**config.mk**
```make
export PLATFORM = asap7
export DESIGN_NAME = stage_mem2_mo
export DESIGN_NICKNAME = d
export VERILOG_FILES = /design/src/rtl/riscv_pkg.sv /design/src/rtl/lsu_resp_queue.sv /design/src/rtl/stage_mem2_mo.sv
export SDC_FILE = /design/constraint.sdc
export NUM_CORES = 1
export LEC_CHECK = 0
export ABC_AREA = 1
export BUFFER_PORTS_ARGS = -buffer_cell BUFx2_ASAP7_75t_R
export CAP_MARGIN = 20
export CORE_MARGIN = 1
export CORE_UTILIZATION = 50
export CORNER = TC
export DETAILED_ROUTE_END_ITERATION = 10
export MAX_ROUTING_LAYER = M5
export PLACE_DENSITY_LB_ADDON = 0.2
export REMOVE_ABC_BUFFERS = 1
export SLEW_MARGIN = 10
export SYNTH_ARGS = -nofsm -noshare
export SYNTH_HDL_FRONTEND = slang
export SYNTH_HIERARCHICAL = 1
export SYNTH_MINIMUM_KEEP_SIZE = 0
export SYNTH_SLANG_ARGS = --single-unit
```
**constraint.sdc**
```tcl
# times in ps, capacitances in fF
create_clock -name clk_i -period 370 [get_ports clk_i]
set_input_delay 55.5 -clock clk_i [delete_from_list [all_inputs] [get_ports clk_i]]
set_output_delay 55.5 -clock clk_i [all_outputs]
set_load 5 [all_outputs]
```
**src/rtl/riscv_pkg.sv**
```systemverilog
// Shared pipeline types: memory operation codes, trap codes and
// the per-request metadata tracked between MEM2 issue and LSU response.
package riscv_pkg;

    typedef enum logic [3:0] {
        MEM_NOP = 4'd0,
        MEM_LB  = 4'd1,
        MEM_LH  = 4'd2,
        MEM_LW  = 4'd3,
        MEM_LBU = 4'd4,
        MEM_LHU = 4'd5,
        MEM_LWU = 4'd6,
        MEM_LD  = 4'd7,
        MEM_SB  = 4'd8,
        MEM_SH  = 4'd9,
        MEM_SW  = 4'd10,
        MEM_SD  = 4'd11
    } mem_oper_t;

    typedef enum logic [3:0] {
        NO_TRAP            = 4'd0,
        EXC_ILLEGAL        = 4'd1,
        EXC_ECALL          = 4'd2,
        EXC_EBREAK         = 4'd3,
        EXC_LOAD_MISALIGN  = 4'd4,
        EXC_STORE_MISALIGN = 4'd5
    } exc_t;

    typedef struct packed {
        mem_oper_t  oper;
        logic [2:0] offset;
        logic       write_rd;
        logic [4:0] rd;
        logic       kill;
    } mem_meta_t;

endpackage

```
**src/rtl/lsu_resp_queue.sv**
```systemverilog
// In-order circular buffer of outstanding LSU request metadata,
// with a per-slot kill flag that a pipeline flush sets on every entry.
module lsu_resp_queue #(
    parameter int  DEPTH = 2,
    parameter type T     = logic,
    localparam int PW    = (DEPTH > 1) ? $clog2(DEPTH) : 1,
    localparam int CW    = $clog2(DEPTH + 1)
) (
    input  logic          clk_i,
    input  logic          rst_i,
    input  logic          push_i,
    input  T              push_data_i,
    input  logic          pop_i,
    input  logic          flush_i,
    output T              head_o,
    output logic          head_kill_o,
    output logic          full_o,
    output logic          empty_o,
    output logic [CW-1:0] count_o
);

    T               mem_q [DEPTH];
    logic [DEPTH-1:0] kill_q, kill_d;
    logic [PW-1:0]  rd_ptr_q, rd_ptr_d;
    logic [PW-1:0]  wr_ptr_q, wr_ptr_d;
    logic [CW-1:0]  count_q, count_d;
    logic           do_push, do_pop;

    // Pointers wrap at DEPTH, so non-power-of-two depths work.
    function automatic logic [PW-1:0] wrap_inc(input logic [PW-1:0] p);
        return (32'(p) == DEPTH - 1) ? '0 : p + 1'b1;
    endfunction

    assign full_o      = (count_q == CW'(DEPTH));
    assign empty_o     = (count_q == '0);
    assign count_o     = count_q;
    assign head_o      = mem_q[rd_ptr_q];
    assign head_kill_o = kill_q[rd_ptr_q];

    assign do_pop  = pop_i & ~empty_o;
    assign do_push = push_i & (~full_o | do_pop);

    always_comb begin
        rd_ptr_d = do_pop  ? wrap_inc(rd_ptr_q) : rd_ptr_q;
        wr_ptr_d = do_push ? wrap_inc(wr_ptr_q) : wr_ptr_q;
        count_d  = count_q + CW'(do_push) - CW'(do_pop);
        kill_d   = flush_i ? '1 : kill_q;
        if (do_push) begin
            kill_d[wr_ptr_q] = 1'b0;
        end
    end

    always_ff @(posedge clk_i) begin
        if (rst_i) begin
            rd_ptr_q <= '0;
            wr_ptr_q <= '0;
            count_q  <= '0;
            kill_q   <= '0;
        end else begin
            rd_ptr_q <= rd_ptr_d;
            wr_ptr_q <= wr_ptr_d;
            count_q  <= count_d;
            kill_q   <= kill_d;
        end
    end

    always_ff @(posedge clk_i) begin
        if (do_push) begin
            mem_q[wr_ptr_q] <= push_data_i;
        end
    end

endmodule

```
**src/rtl/stage_mem2_mo.sv**
```systemverilog
// MEM2 stage with multiple outstanding LSU requests: in-order tracking,
// load data formatting, in-order retirement to WB and CSR commit gating.
module stage_mem2_mo
    import riscv_pkg::*;
#(
    parameter int XLEN            = 32,
    parameter int MAX_OUTSTANDING = 2
) (
    input  logic            clk_i,
    input  logic            rst_i,
    input  logic            valid_i,
    input  logic [XLEN-1:0] alu_result_i,
    input  mem_oper_t       mem_oper_i,
    input  logic            write_rd_i,
    input  logic [4:0]      rd_addr_i,
    input  logic [XLEN-1:0] csr_wdata_i,
    input  logic [11:0]     csr_waddr_i,
    input  logic            csr_we_i,
    input  exc_t            trap_i,
    input  logic            flush_i,
    input  logic            lsu_rvalid_i,
    input  logic [XLEN-1:0] lsu_rdata_i,
    input  logic            lsu_err_i,
    output logic            csr_we_o,
    output logic [11:0]     csr_waddr_o,
    output logic [XLEN-1:0] csr_wdata_o,
    output logic            wb_valid_o,
    output logic            write_rd_o,
    output logic [4:0]      rd_addr_o,
    output logic [XLEN-1:0] wb_data_o,
    output mem_oper_t       mem_oper_o,
    output logic            load_fault_o,
    output logic            stall_o
);

    localparam int CW = $clog2(MAX_OUTSTANDING + 1);
    localparam int OW = $clog2(XLEN / 8);

    logic            is_mem, accept, push;
    logic            q_full, q_empty, head_kill, head_dead;
    logic [CW-1:0]   q_count;
    mem_meta_t       push_meta, head_meta;

    logic            wb_valid_q, wb_valid_d;
    logic            write_rd_q, write_rd_d;
    logic [4:0]      rd_addr_q, rd_addr_d;
    logic [XLEN-1:0] wb_data_q, wb_data_d;
    mem_oper_t       mem_oper_q, mem_oper_d;
    logic            load_fault_q, load_fault_d;

    function automatic logic [XLEN-1:0] fmt(
        input logic [XLEN-1:0] raw,
        input logic [2:0]      off,
        input mem_oper_t       op
    );
        logic [XLEN-1:0] sh;
        sh = raw >> {off, 3'b000};
        case (op)
            MEM_LB:  return XLEN'($signed(sh[7:0]));
            MEM_LH:  return XLEN'($signed(sh[15:0]));
            MEM_LW:  return XLEN'($signed(sh[31:0]));
            MEM_LBU: return XLEN'(sh[7:0]);
            MEM_LHU: return XLEN'(sh[15:0]);
            MEM_LWU: return XLEN'(sh[31:0]);
            MEM_LD:  return sh;
            default: return '0;
        endcase
    endfunction

    assign is_mem  = (mem_oper_i != MEM_NOP);
    // Non-mem ops wait for a fully drained queue so WB order stays program order.
    assign stall_o = valid_i & ~flush_i &
                     (is_mem ? (q_full & ~lsu_rvalid_i) : (q_count != '0));
    assign accept  = valid_i & ~stall_o & ~flush_i;
    assign push    = accept & is_mem;

    assign csr_we_o    = csr_we_i & accept & (trap_i == NO_TRAP);
    assign csr_waddr_o = csr_waddr_i;
    assign csr_wdata_o = csr_wdata_i;

    always_comb begin
        push_meta          = '0;
        push_meta.oper     = mem_oper_i;
        push_meta.offset   = 3'(alu_result_i[OW-1:0]);
        push_meta.write_rd = write_rd_i;
        push_meta.rd       = rd_addr_i;
        push_meta.kill     = 1'b0;
    end

    lsu_resp_queue #(
        .DEPTH (MAX_OUTSTANDING),
        .T     (mem_meta_t)
    ) u_queue (
        .clk_i       (clk_i),
        .rst_i       (rst_i),
        .push_i      (push),
        .push_data_i (push_meta),
        .pop_i       (lsu_rvalid_i),
        .flush_i     (flush_i),
        .head_o      (head_meta),
        .head_kill_o (head_kill),
        .full_o      (q_full),
        .empty_o     (q_empty),
        .count_o     (q_count)
    );

    // A flush in the pop cycle also kills the popping entry.
    assign head_dead = head_meta.kill | head_kill | flush_i;

    always_comb begin
        wb_valid_d   = wb_valid_q;
        write_rd_d   = write_rd_q;
        rd_addr_d    = rd_addr_q;
        wb_data_d    = wb_data_q;
        mem_oper_d   = mem_oper_q;
        load_fault_d = load_fault_q;
        if (lsu_rvalid_i) begin
            wb_valid_d   = ~head_dead;
            write_rd_d   = head_meta.write_rd & ~lsu_err_i & ~head_dead;
            rd_addr_d    = head_meta.rd;
            wb_data_d    = fmt(lsu_rdata_i, head_meta.offset, head_meta.oper);
            mem_oper_d   = head_meta.oper;
            load_fault_d = lsu_err_i & ~head_dead;
        end else if (accept & ~is_mem) begin
            wb_valid_d   = 1'b1;
            write_rd_d   = write_rd_i;
            rd_addr_d    = rd_addr_i;
            wb_data_d    = alu_result_i;
            mem_oper_d   = mem_oper_i;
            load_fault_d = 1'b0;
        end else begin
            wb_valid_d   = 1'b0;
            write_rd_d   = 1'b0;
            load_fault_d = 1'b0;
        end
    end

    always_ff @(posedge clk_i) begin
        if (rst_i) begin
            wb_valid_q   <= 1'b0;
            write_rd_q   <= 1'b0;
            rd_addr_q    <= '0;
            wb_data_q    <= '0;
            mem_oper_q   <= MEM_NOP;
            load_fault_q <= 1'b0;
        end else begin
            wb_valid_q   <= wb_valid_d;
            write_rd_q   <= write_rd_d;
            rd_addr_q    <= rd_addr_d;
            wb_data_q    <= wb_data_d;
            mem_oper_q   <= mem_oper_d;
            load_fault_q <= load_fault_d;
        end
    end

    assign wb_valid_o   = wb_valid_q;
    assign write_rd_o   = write_rd_q;
    assign rd_addr_o    = rd_addr_q;
    assign wb_data_o    = wb_data_q;
    assign mem_oper_o   = mem_oper_q;
    assign load_fault_o = load_fault_q;

    a_no_orphan_resp: assert property (
        @(posedge clk_i) disable iff (rst_i) !(lsu_rvalid_i && q_empty)
    ) else $error("LSU response with no outstanding request");

endmodule

```
* Yosys cells after proc, flatten, opt, wreduce, memory -nomap -nowiden
Memory sizes are Yosys's and may differ from the RTL's. A register that Yosys moved wholly into a read port is not among the register bits.
Index checks and enable logic that the tools add are counted.
** Storage, ports and cells
- Register bits after elaboration :: 50
- Bits of input ports :: 129
- Word-level logic and storage cells :: 86
- Memory bits (writable) :: 24
- Output and inout bits :: 90
- Memories :: 1
** Memory list
- u_queue.mem_q :: words 2, width 12, rd ports 1, clocked after Yosys merged registers in 1, write ports 1, line lsu_resp_queue.sv:22 : T mem_q [DEPTH];
** Cells by class
- Multiplexer cells :: 24
- Bitwise operators :: 27
- $add $sub $neg :: 4
- Shifts and indexed selects :: 1
- Magnitude comparators :: 3
- Eq/ne operators :: 8
- Reduce and logical (&&, ||, !) cells :: 8
** Operators by type and width (count)
- $pmux 32 s5 :: 1
- $mux 32 :: 2
- $shr 32x6->32 :: 1
- $eq 4x3->1 const B :: 4
- $and 1x1->1 :: 14
- $mux 1 :: 14
- $mux 5 :: 2
- $eq 4x2->1 const B :: 2
- $mux 4 :: 2
- $not 1->1 :: 8
- $eq 4x1->1 const B :: 1
- $logic_not 4->1 :: 1
- $lt 1x2->1 const B :: 2
- $mux 2 :: 2
- $reduce_bool 2->1 :: 2
- $reduce_bool 4->1 :: 1
- $reduce_or 3->1 :: 1
- $add 1x1->1 const B :: 2
- $add 2x1->2 :: 1
- $and 2x2->2 :: 1
- $eq 2x2->1 const B :: 1
- $logic_not 2->1 :: 1
- $not 2->2 :: 1
- $or 1x1->1 :: 2
- 6 further kinds :: 6

* Logic depth before layout (Yosys ltp)
Gate-level depths: netlist (run 1).
- Word-level depth :: 11
- Gate-level depth with buffers :: 12
- Mapped depth without buffers :: 10

* Cells and area by module
Netlist (run 1), hierarchy kept.
** By module, submodules not included
- stage_mem2_mo :: cells each 523, sequential area each 12.830 sq um, times used 1, area each 57.708 sq um
- lsu_resp_queue :: cells each 181, sequential area each 10.206 sq um, times used 1, area each 23.080 sq um

* Least setup slack after synthesis (run 1)
OpenSTA, ideal clock, no wires.
- Path kind :: register to register
- Start point :: reg with a tool-made name
- End point :: reg wb_data_q[25] (netlist: wb_data_o[25])
- Data required time :: 349.1 ps
- Setup slack :: 23.3 ps
- Setup time :: 20.9 ps
- Path buffers :: 3
- Stages on the path, launching flop included :: 13
- Arrival :: 325.8 ps
- Period minus slack after synthesis :: 346.7 ps
- Cells stage by stage :: DFFHQNx1 -> BUFx2 -> BUFx2 -> NOR2x1 -> AO21x1 -> INVx1 -> NAND2x1 -> NOR3x1 -> OAI21x1 -> NAND2x2 -> BUFx12f -> NOR2x1 -> OAI21x1
** RTL lines
- end signal, assigned :: line stage_mem2_mo.sv:150 : wb_data_q <= wb_data_d;
- end, declared :: line stage_mem2_mo.sv:47 : logic [XLEN-1:0] wb_data_q, wb_data_d;

==> impl_metrics.toml, run 1 <==
[status]
status = "finished, final reports clean"

[global_route]
grt-busiest-layer = "M2"
grt_pass1_vias = 5729
grt_pass1_wl_mm = 2.87
grt_start_max_net_pins = 54
grtUsagem2_pct = 23.4
grt_use_total_pct = 14.1
use_m4_pct = 5.62
grt-ovfl-total = 0
grtUsagem3_pct = 20.1

[place]
place_ws_ps = 13.8
place_congestion = 0.601
dp_hpwl_mm = 1.48
io_buffers = 130

[worst_hold_path]
whs_path_depth = 2
hp-class = "primary input to register"

[power]
ir_drop_mv = 3.64
switching_share_pct = 40.4
p_per_area_mw_per_mm2 = 13800
power.total_mw = 1.26
p_comb_share_pct = 49.0
pwr-share-seq_pct = 31.8
p_int_mw = 0.749
power_switching_mw = 0.507
p_clk_share_pct = 19.2
leakagePower_nw = 74.1

[clocking]
cts_buffers = 9
clk_latency_ps = 65
clock_sinks = 79
cts-resized-gates = 0
cts_tree = "built"
ctsHtreeMaxLevel = 3
clkTransAtPathRegs_ps = 26
clock-root-buffer = "BUFx4"
clockBufferDepth = 2

[detailed_routing]
vias_per_cell = 6.73
route.m3.wl_um = 830
wl_mm = 1.93
vias = 5926
drc = 0
antenna_left = 0
wl_m4_um = 249
wl_m2_um = 734
first_iter_violations = 58
wl_per_cell_um = 2.19
drt_pass1_iterations = 3

[critical_path]
critPathCaptureType = "register"
crit_type = "register to register"
slowest_delay_ps = 77
critical_path.startpoint_type = "register"
r2r.worst_path.cells = 10
path_cells = "BUFx6f > NOR2x1 > AO21x1 > INVx1 > NAND2x1 > NOR3x1 > OAI21x1 > NAND2x1 > NOR2x1 > OAI21x1"
cp.arrival_ps = 391
cp-endpoint = "wb_data_o[8]$_SDFFE_PP0P_"
slowest_stage = "DFFHQNx1"
worstPathMaxFanout = 14
rrSetupSlack_ps = 31
crit_required_ps = 422
reg2reg_to = "wb_data_o[8]$_SDFFE_PP0P_"

[timing]
skew_ps = 3.53
setup_viol = 0
drv_slew = 0
max-slew-margin-rel_pct = 43.2
finalCritPeriodShare_pct = 91.6
max_freq_mhz = 2950
hold_violations = 0
timing.final.ws_setup_ps = 31.1
worst_pin_slew_ps = 182
rsz0062_at_grt = "no"
layout_min_cycle_time_ps = 339

[floorplan]
die_area_um2 = 216
die_x_um = 14.7
num_io_pins = 219
die_h_um = 14.7
row_count = 46
core_um2 = 157
initial_utilization_pct = 51.4

[flow_run]
cap_violations = 0

[synth]
syn_area_um2 = 80.7
avgSynthCellArea_um2 = 0.115
yosysWarnings = 33
syn_inst = 703

[finish]
area_growth_pct = 12.4
diodes = 0
drive_gt1_share_pct = 32.2
nNetsFinal = 914
-- critical path: cells and delay by family, from the launching register on --
kind	cells	cell delay, ps
DFF	1	77
buffers and inverters	2	55
AOI/OAI and AO/OA	3	70
and+or+nand+nor	5	121
-- power groups by stage --
stage	registers [mW]	logic, mW	clock network, mW
2_1_floorplan	0.416	0.492	0
3_3_place_gp	0.411	0.600	0
3_5_place_dp	0.411	0.607	0
4_1_cts	0.400	0.610	0.243
5_1_grt	0.403	0.643	0.252
6_report	0.400	0.615	0.241
-- layer usage --
metal	up-vias	part of all wire, %
M7	-	0
M6	0	0
M5	0	6.0
M4	174	13
M3	340	43
M2	3071	38
M1	2341	-
-- state kept, by name, indices dropped and copies added, names as in the netlist, named ones only --
signal	count
u_queue/kill_q	2
rd_addr_o	5
mem_oper_o	4
write_rd_o	1
wb_valid_o	1
u_queue/wr_ptr_q	1
load_fault_o	1
u_queue/count_o	2
u_queue/mem_q	28
wb_data_o	32
u_queue/rd_ptr_q	1
-- area by class of cell --
class | instances | area (µm²)
clock buffer | 14 | 2.64
clock inverter | 1 | 0.0729
fill | 903 | 66.2
inverter | 96 | 4.53
multi-input combinational | 443 | 45.9
sequential | 79 | 23.0
tap | 92 | 2.68
tie | 4 | 0.175
timing repair buffer | 152 | 11.7
-- per-stage QoR --
stage / utilization, % / setup TNS, ps / hold slack, ps / std cells / instance area, µm²
6_report: 57.8 / 0 / 7.99 / 881 / 90.7
5_1_grt: 57.8 / 0 / 3.19 / 881 / 90.7
4_1_cts: 57.6 / 0 / 6.61 / 878 / 90.3
3_5_place_dp: 55.8 / 0 / 51.0 / 863 / 87.6
3_3_place_gp: 55.8 / 0 / 50.9 / 863 / 87.6
2_1_floorplan: - / -7649 / 49.5 / 622 / 73.6
-- repair_timing --
action | 4_1_cts | 5_1_grt
setup buffers | 0 | 3
endpoints found under the hold margin | 0 | 0
hold buffers | 0 | 0
setup endpoints to repair | 0 | 2
-- placed cells by master (no fill, tap or decap), drive strengths merged --
master and n:
AND4 1, AO21 51, OAI21 56, NAND3 26, OA211 3, OR3 1, AND2 9, BUF 166
AO22 1, AOI211 15, AOI22 1, NOR2 108, OAI22 5, OA21 23, NOR3 2, OR2 24
AND3 16, OR5 1, AOI21 21, DFFHQN 79, INV 97, NAND2 77, XOR2 2, TIELO 4
-- worst min path at each step --
| stage | end | startpoint |
|---|---|---|
| floorplan | rd_addr_o[0]$_SDFFE_PP0P_ | rd_addr_o[0]$_SDFFE_PP0P_ |
| global placement | rd_addr_o[1]$_SDFFE_PP0P_ | rd_addr_o[1]$_SDFFE_PP0P_ |
| detailed placement | rd_addr_o[0]$_SDFFE_PP0P_ | rd_addr_o[0]$_SDFFE_PP0P_ |
| CTS | load_fault_o$_SDFF_PP0_ | lsu_err_i |
| global route | load_fault_o$_SDFF_PP0_ | lsu_err_i |
| finish | load_fault_o$_SDFF_PP0_ | lsu_err_i |
(Power assumes the default switching activity.)
==> inputs of run 2 (changes only) <==
--- a/config.mk
+++ b/config.mk
@@ -6,14 +6,14 @@
 export NUM_CORES = 1
 export LEC_CHECK = 0
 export ABC_AREA = 1
-export BUFFER_PORTS_ARGS = -buffer_cell BUFx2_ASAP7_75t_R
 export CAP_MARGIN = 20
 export CORE_MARGIN = 1
-export CORE_UTILIZATION = 50
+export CORE_UTILIZATION = 55
 export CORNER = TC
 export DETAILED_ROUTE_END_ITERATION = 10
+export DONT_BUFFER_PORTS = 1
 export MAX_ROUTING_LAYER = M5
-export PLACE_DENSITY_LB_ADDON = 0.2
+export PLACE_DENSITY = 0.73
 export REMOVE_ABC_BUFFERS = 1
 export SLEW_MARGIN = 10
 export SYNTH_ARGS = -nofsm -noshare
==> run 2 against run 1 <==
Compared with the run above: worst hold slack lost 2.8 ps; utilization decreased by 0.79 points; first-iteration DRC count increased by 130%; sequential power barely moved; worst setup slack lost 11 ps.
==> impl_metrics.toml, run 2 (synthesis gave the netlist of run 1 again) <==
[power]
p_per_area_mw_per_mm2 = 14100
p_int_mw = 0.663
leakagePower_nw = 63.2
power.total_mw = 1.15
switching_share_pct = 42.3
p_comb_share_pct = 50.3
pwr-share-seq_pct = 35.0
p_clk_share_pct = 14.7
power_switching_mw = 0.486
ir_drop_mv = 3.34

[detailed_routing]
wl_mm = 1.89
antenna_left = 0
vias = 5416
first_iter_violations = 131
wl_per_cell_um = 2.47
drt_pass1_iterations = 4
drc = 0
vias_per_cell = 7.08

[finish]
drive_gt1_share_pct = 21.0
final_common_cell = "NOR2x1"
ff_latch_area_um2 = 23.0
diodes = 0
area_growth_pct = 1.05
nNetsFinal = 802
fill_cells = 808
largest_reg_flops = 32
multi_input_comb_area_um2 = 45.9
final_cell_mix = "NOR2x1, INVx1, DFFHQNx1"
design_area_um2 = 81.5

[global_route]
grt_pass1_vias = 5173
grt_use_total_pct = 15.1
grt_start_max_net_pins = 57
grt-ovfl-total = 0
grt_pass1_wl_mm = 2.78

[timing]
max-slew-margin-rel_pct = 55.2
skew_ps = 3.52
drv_slew = 0
rsz0062_at_grt = "no"
hold_violations = 0
worst_pin_slew_ps = 143
layout_min_cycle_time_ps = 350
max_freq_mhz = 2850
timing.setup.tns_ps = 0
hold_ws_ps = 5.16
setup_viol = 0
finalCritPeriodShare_pct = 94.7

[place]
io_buffers = 0
post_dp_cell_area_um2 = 78.0
dp_hpwl_mm = 1.40
place_congestion = 0.639

[clocking]
clk_latency_ps = 64
clkTransAtPathRegs_ps = 24
cts-resized-gates = 0
cts_buffers = 9
clockBufferDepth = 2
clock_sinks = 79
ctsHtreeMaxLevel = 3
clock-root-buffer = "BUFx4"
cts_tree = "built"

[flow_run]
cap_violations = 0

[floorplan]
num_io_pins = 219
row_count = 44
die_area_um2 = 199
initial_utilization_pct = 56.4
die_x_um = 14.1
core_um2 = 143
die_h_um = 14.1

[worst_hold_path]
hp-class = "primary input to register"

[critical_path]
worstPathMaxFanout = 13
critical_path_buf_inv_count = 2
cp-endpoint = "wb_data_o[14]$_SDFFE_PP0P_"
critical_path.startpoint_type = "register"
slowest_stage = "DFFHQNx1"
crit_required_ps = 423
path_delay_family = "simple AND/OR/NAND/NOR gates"
crit_cells = 10
rrSetupSlack_ps = 20
cp.arrival_ps = 403
slowest_delay_ps = 81
path_cells = "BUFx6f > NOR2x1 > AO21x1 > INVx1 > NAND2x1 > NOR3x1 > OAI21x1 > NAND2x1 > NOR2x1 > OAI21x1"
reg2reg_to = "wb_data_o[14]$_SDFFE_PP0P_"
critPathCaptureType = "register"
crit_type = "register to register"
r2r.worst_path.cells = 10

[status]
status = "finished, final reports clean"
[run 2: cell type report]
| type | instances | area share [%] |
|---|---|---|
| Clock buffer | 14 | 2.00 |
| Sequential cell | 79 | 28.2 |
| Tie cell | 4 | 0.215 |
| Clock inverter | 1 | 0.125 |
| Multi-Input combinational cell | 443 | 56.2 |
| Inverter | 96 | 5.56 |
| Tap cell | 88 | 3.15 |
| Timing Repair Buffer | 40 | 4.45 |
[run 2: worst min path at each step]
stage | startpoint | endpoint | depth (start not counted)
floorplan | rd_addr_o[0]$_SDFFE_PP0P_ | rd_addr_o[0]$_SDFFE_PP0P_ | 1
global placement | rd_addr_o[1]$_SDFFE_PP0P_ | rd_addr_o[1]$_SDFFE_PP0P_ | 1
detailed placement | rd_addr_o[1]$_SDFFE_PP0P_ | rd_addr_o[1]$_SDFFE_PP0P_ | 1
CTS | rst_i | u_queue/wr_ptr_q$_SDFFE_PP0P_ | 2
global route | flush_i | u_queue/kill_q[0]$_SDFF_PP0_ | 1
finish | rd_addr_i[1] | u_queue/mem_q[0][2]$_DFFE_PP_ | 2
[run 2: what timing repair did]
item | in CTS | in global routing
hold buffers | 17 | 2
endpoints found under the setup margin | 0 | 10
setup buffers | 0 | 3
hold endpoints to repair | 24 | 3
[run 2: power by group through the flow]
stage	Combinational [mW]	Clock (mW)	Sequential, mW
3_3_place_gp	0.560	0	0.413
3_5_place_dp	0.566	0	0.413
5_1_grt	0.605	0.179	0.405
2_1_floorplan	0.492	0	0.416
6_report	0.577	0.169	0.402
4_1_cts	0.573	0.170	0.402
[run 2: per-layer routing]
metal / track usage [%] / vias to the layer above / wire length, µm
M4: 8.48 / 158 / 317
M6: - / 0 / 0
M5: 5.49 / 0 / 142
M7: - / - / 0
M2: 24.4 / 2804 / 675
M3: 19.3 / 337 / 751
M1: - / 2117 / -
[run 2: metrics by stage]
stage / cells / setup WS (ps) / utilization, %
CTS: 760 / 17.8 / 56.6
floorplan: 622 / -223 / -
finish: 765 / 19.7 / 57.0
global route: 765 / 3.41 / 57.0
global placement: 728 / 24.9 / 54.6
detailed placement: 728 / 17.5 / 54.6
[run 2: worst reg2reg max path, stage delays in order, from the launching register on]
cell and delay [ps]:
DFFHQNx1 81, BUFx6f 36, NOR2x1 13, AO21x1 33, INVx1 21, NAND2x1 18, NOR3x1 17, OAI21x1 21
NAND2x1 51, NOR2x1 31, OAI21x1 16
==> inputs of run 3 (changes only) <==
--- a/config.mk
+++ b/config.mk
@@ -8,12 +8,11 @@
 export ABC_AREA = 1
 export CAP_MARGIN = 20
 export CORE_MARGIN = 1
-export CORE_UTILIZATION = 55
+export CORE_UTILIZATION = 45
 export CORNER = TC
 export DETAILED_ROUTE_END_ITERATION = 10
 export DONT_BUFFER_PORTS = 1
 export MAX_ROUTING_LAYER = M5
-export PLACE_DENSITY = 0.73
 export REMOVE_ABC_BUFFERS = 1
 export SLEW_MARGIN = 10
 export SYNTH_ARGS = -nofsm -noshare
==> run 3 against run 2 <==
Compared with the run above: maximum frequency grew 2.7%; critical path type unchanged; clock power hardly changed; power decreased by 0.30%.
==> impl_metrics.toml, run 3 (synthesis gave the netlist of run 1 again) <==
[finish]
fin_util_pct = 46.2
final_common_cell = "NOR2x1"
final_cell_mix = "NOR2x1, INVx1, DFFHQNx1"
drive_gt1_share_pct = 21.0
largest_reg_flops = 32
area_growth_pct = 1.10
design_area_um2 = 81.6
nNetsFinal = 801
stdcell_count = 775
diodes = 0

[timing]
max_freq_mhz = 2930
rsz0062_at_grt = "no"
max-slew-margin-rel_pct = 48.9
drv_slew = 0
hold_ws_ps = 5.47
timing.setup.tns_ps = 0
worst_pin_slew_ps = 163
timing.final.ws_setup_ps = 28.9
finalCritPeriodShare_pct = 92.2
setup_viol = 0
hold_violations = 0
layout_min_cycle_time_ps = 341
skew_ps = 4.15

[power]
switching_share_pct = 42.7
p_per_area_mw_per_mm2 = 14000
leakagePower_nw = 62.6
power.total_mw = 1.15
p_clk_share_pct = 15.1
p_comb_share_pct = 50.1
p_int_mw = 0.656
power_switching_mw = 0.489
ir_drop_mv = 3.11
pwr-share-seq_pct = 34.9

[floorplan]
initial_utilization_pct = 45.7
die_x_um = 15.4
die_h_um = 15.4
row_count = 49
num_io_pins = 219
die_area_um2 = 237
core_um2 = 176

[global_route]
grt-ovfl-total = 0
grt_start_max_net_pins = 56
grt_pass1_vias = 5268
grt_pass1_wl_mm = 2.87
grt_use_total_pct = 12.7

[detailed_routing]
first_iter_violations = 112
antenna_left = 0
wl_per_cell_um = 2.46
drc = 0
vias_per_cell = 6.97
vias = 5401
drt_pass1_iterations = 3
wl_mm = 1.91

[place]
dp_hpwl_mm = 1.46
place_ws_ps = 16.3
io_buffers = 0
post_dp_cell_area_um2 = 78.1
place_congestion = 0.589
dp.cells = 737

[critical_path]
crit_required_ps = 422
critical_path.startpoint_type = "register"
r2r.worst_path.cells = 10
crit_type = "register to register"
worstPathMaxFanout = 20
reg2reg_to = "wb_data_o[13]$_SDFFE_PP0P_"
cp.arrival_ps = 393
rrSetupSlack_ps = 29
critPathCaptureType = "register"

[clocking]
clockBufferDepth = 2
clkTransAtPathRegs_ps = 24
ctsHtreeMaxLevel = 3
clock-root-buffer = "BUFx4"
cts_tree = "built"
clock_sinks = 79
clk_latency_ps = 65
cts_buffers = 9

[worst_hold_path]
hp-start = "rd_addr_i[0]"
hp-class = "primary input to register"
holdPathEnd = "u_queue/mem_q[0][1]$_DFFE_PP_"
whs_path_depth = 2

[status]
status = "finished, final reports clean"

[flow_run]
cap_violations = 0
## run 3: cell types whose count changed in the layout (fill, tap and decap cells not counted), sizes merged
| cell | delta |
|---|---|
| BUF | -2 |
| INV | +2 |
## run 3: power by group through the flow
stage,Clock [mW],Combinational (mW),Sequential [mW]
final,0.172,0.573,0.399
after floorplan,0,0.492,0.416
after global routing,0.183,0.604,0.403
after detailed placement,0,0.564,0.411
after global placement,0,0.560,0.412
after CTS,0.176,0.571,0.400
## run 3: area by class of cell
class                      instances  area (µm²)
clock inverter                     3       0.277
inverter                          96        4.53
clock buffer                      13        1.52
timing repair buffer              39        3.32
fill                             950        94.9
tie                                4       0.175
multi-input combinational        443        45.9
sequential                        79        23.0
tap                               98        2.86
## run 3: repair_timing
item	4_1_cts	5_1_grt
resized for setup	0	0
setup buffers	0	4
endpoints found under the hold margin	25	1
hold buffers	17	1
endpoints found under the setup margin	0	9
## run 3: worst max path at each step
| stage | startpoint | end | slack (ps) | cells past startpoint |
|---|---|---|---|---|
| 2_1_floorplan | register | wb_data_o[15]$_SDFFE_PP0P_ | -223 | 9 |
| 3_3_place_gp | register | wb_data_o[26]$_SDFFE_PP0P_ | 23 | 9 |
| 3_5_place_dp | register | wb_data_o[16]$_SDFFE_PP0P_ | 16 | 9 |
| 4_1_cts | register | wb_data_o[26]$_SDFFE_PP0P_ | 17 | 9 |
| 5_1_grt | register | wb_data_o[11]$_SDFFE_PP0P_ | 10 | 10 |
| 6_report | register | wb_data_o[13]$_SDFFE_PP0P_ | 29 | 10 |
## run 3: worst max-delay path, stage by stage, from the launching register on
cell and delay (ps):
DFFHQNx1 82, NOR2x1 18, AO21x2 45, INVx2 29, BUFx3 49, NAND2x1 26
NOR2x1 17, AOI21x1 12, NOR2x1 13, NOR2x1 15, OAI21x1 15
## run 3: metal layers
metal,routed length (µm),vias to the layer above,GRT usage (%)
M1,-,2116,-
M6,0,0,-
M7,0,-,-
M5,160,0,4.96
M2,723,2801,20.5
M3,758,300,16.5
M4,268,184,6.57
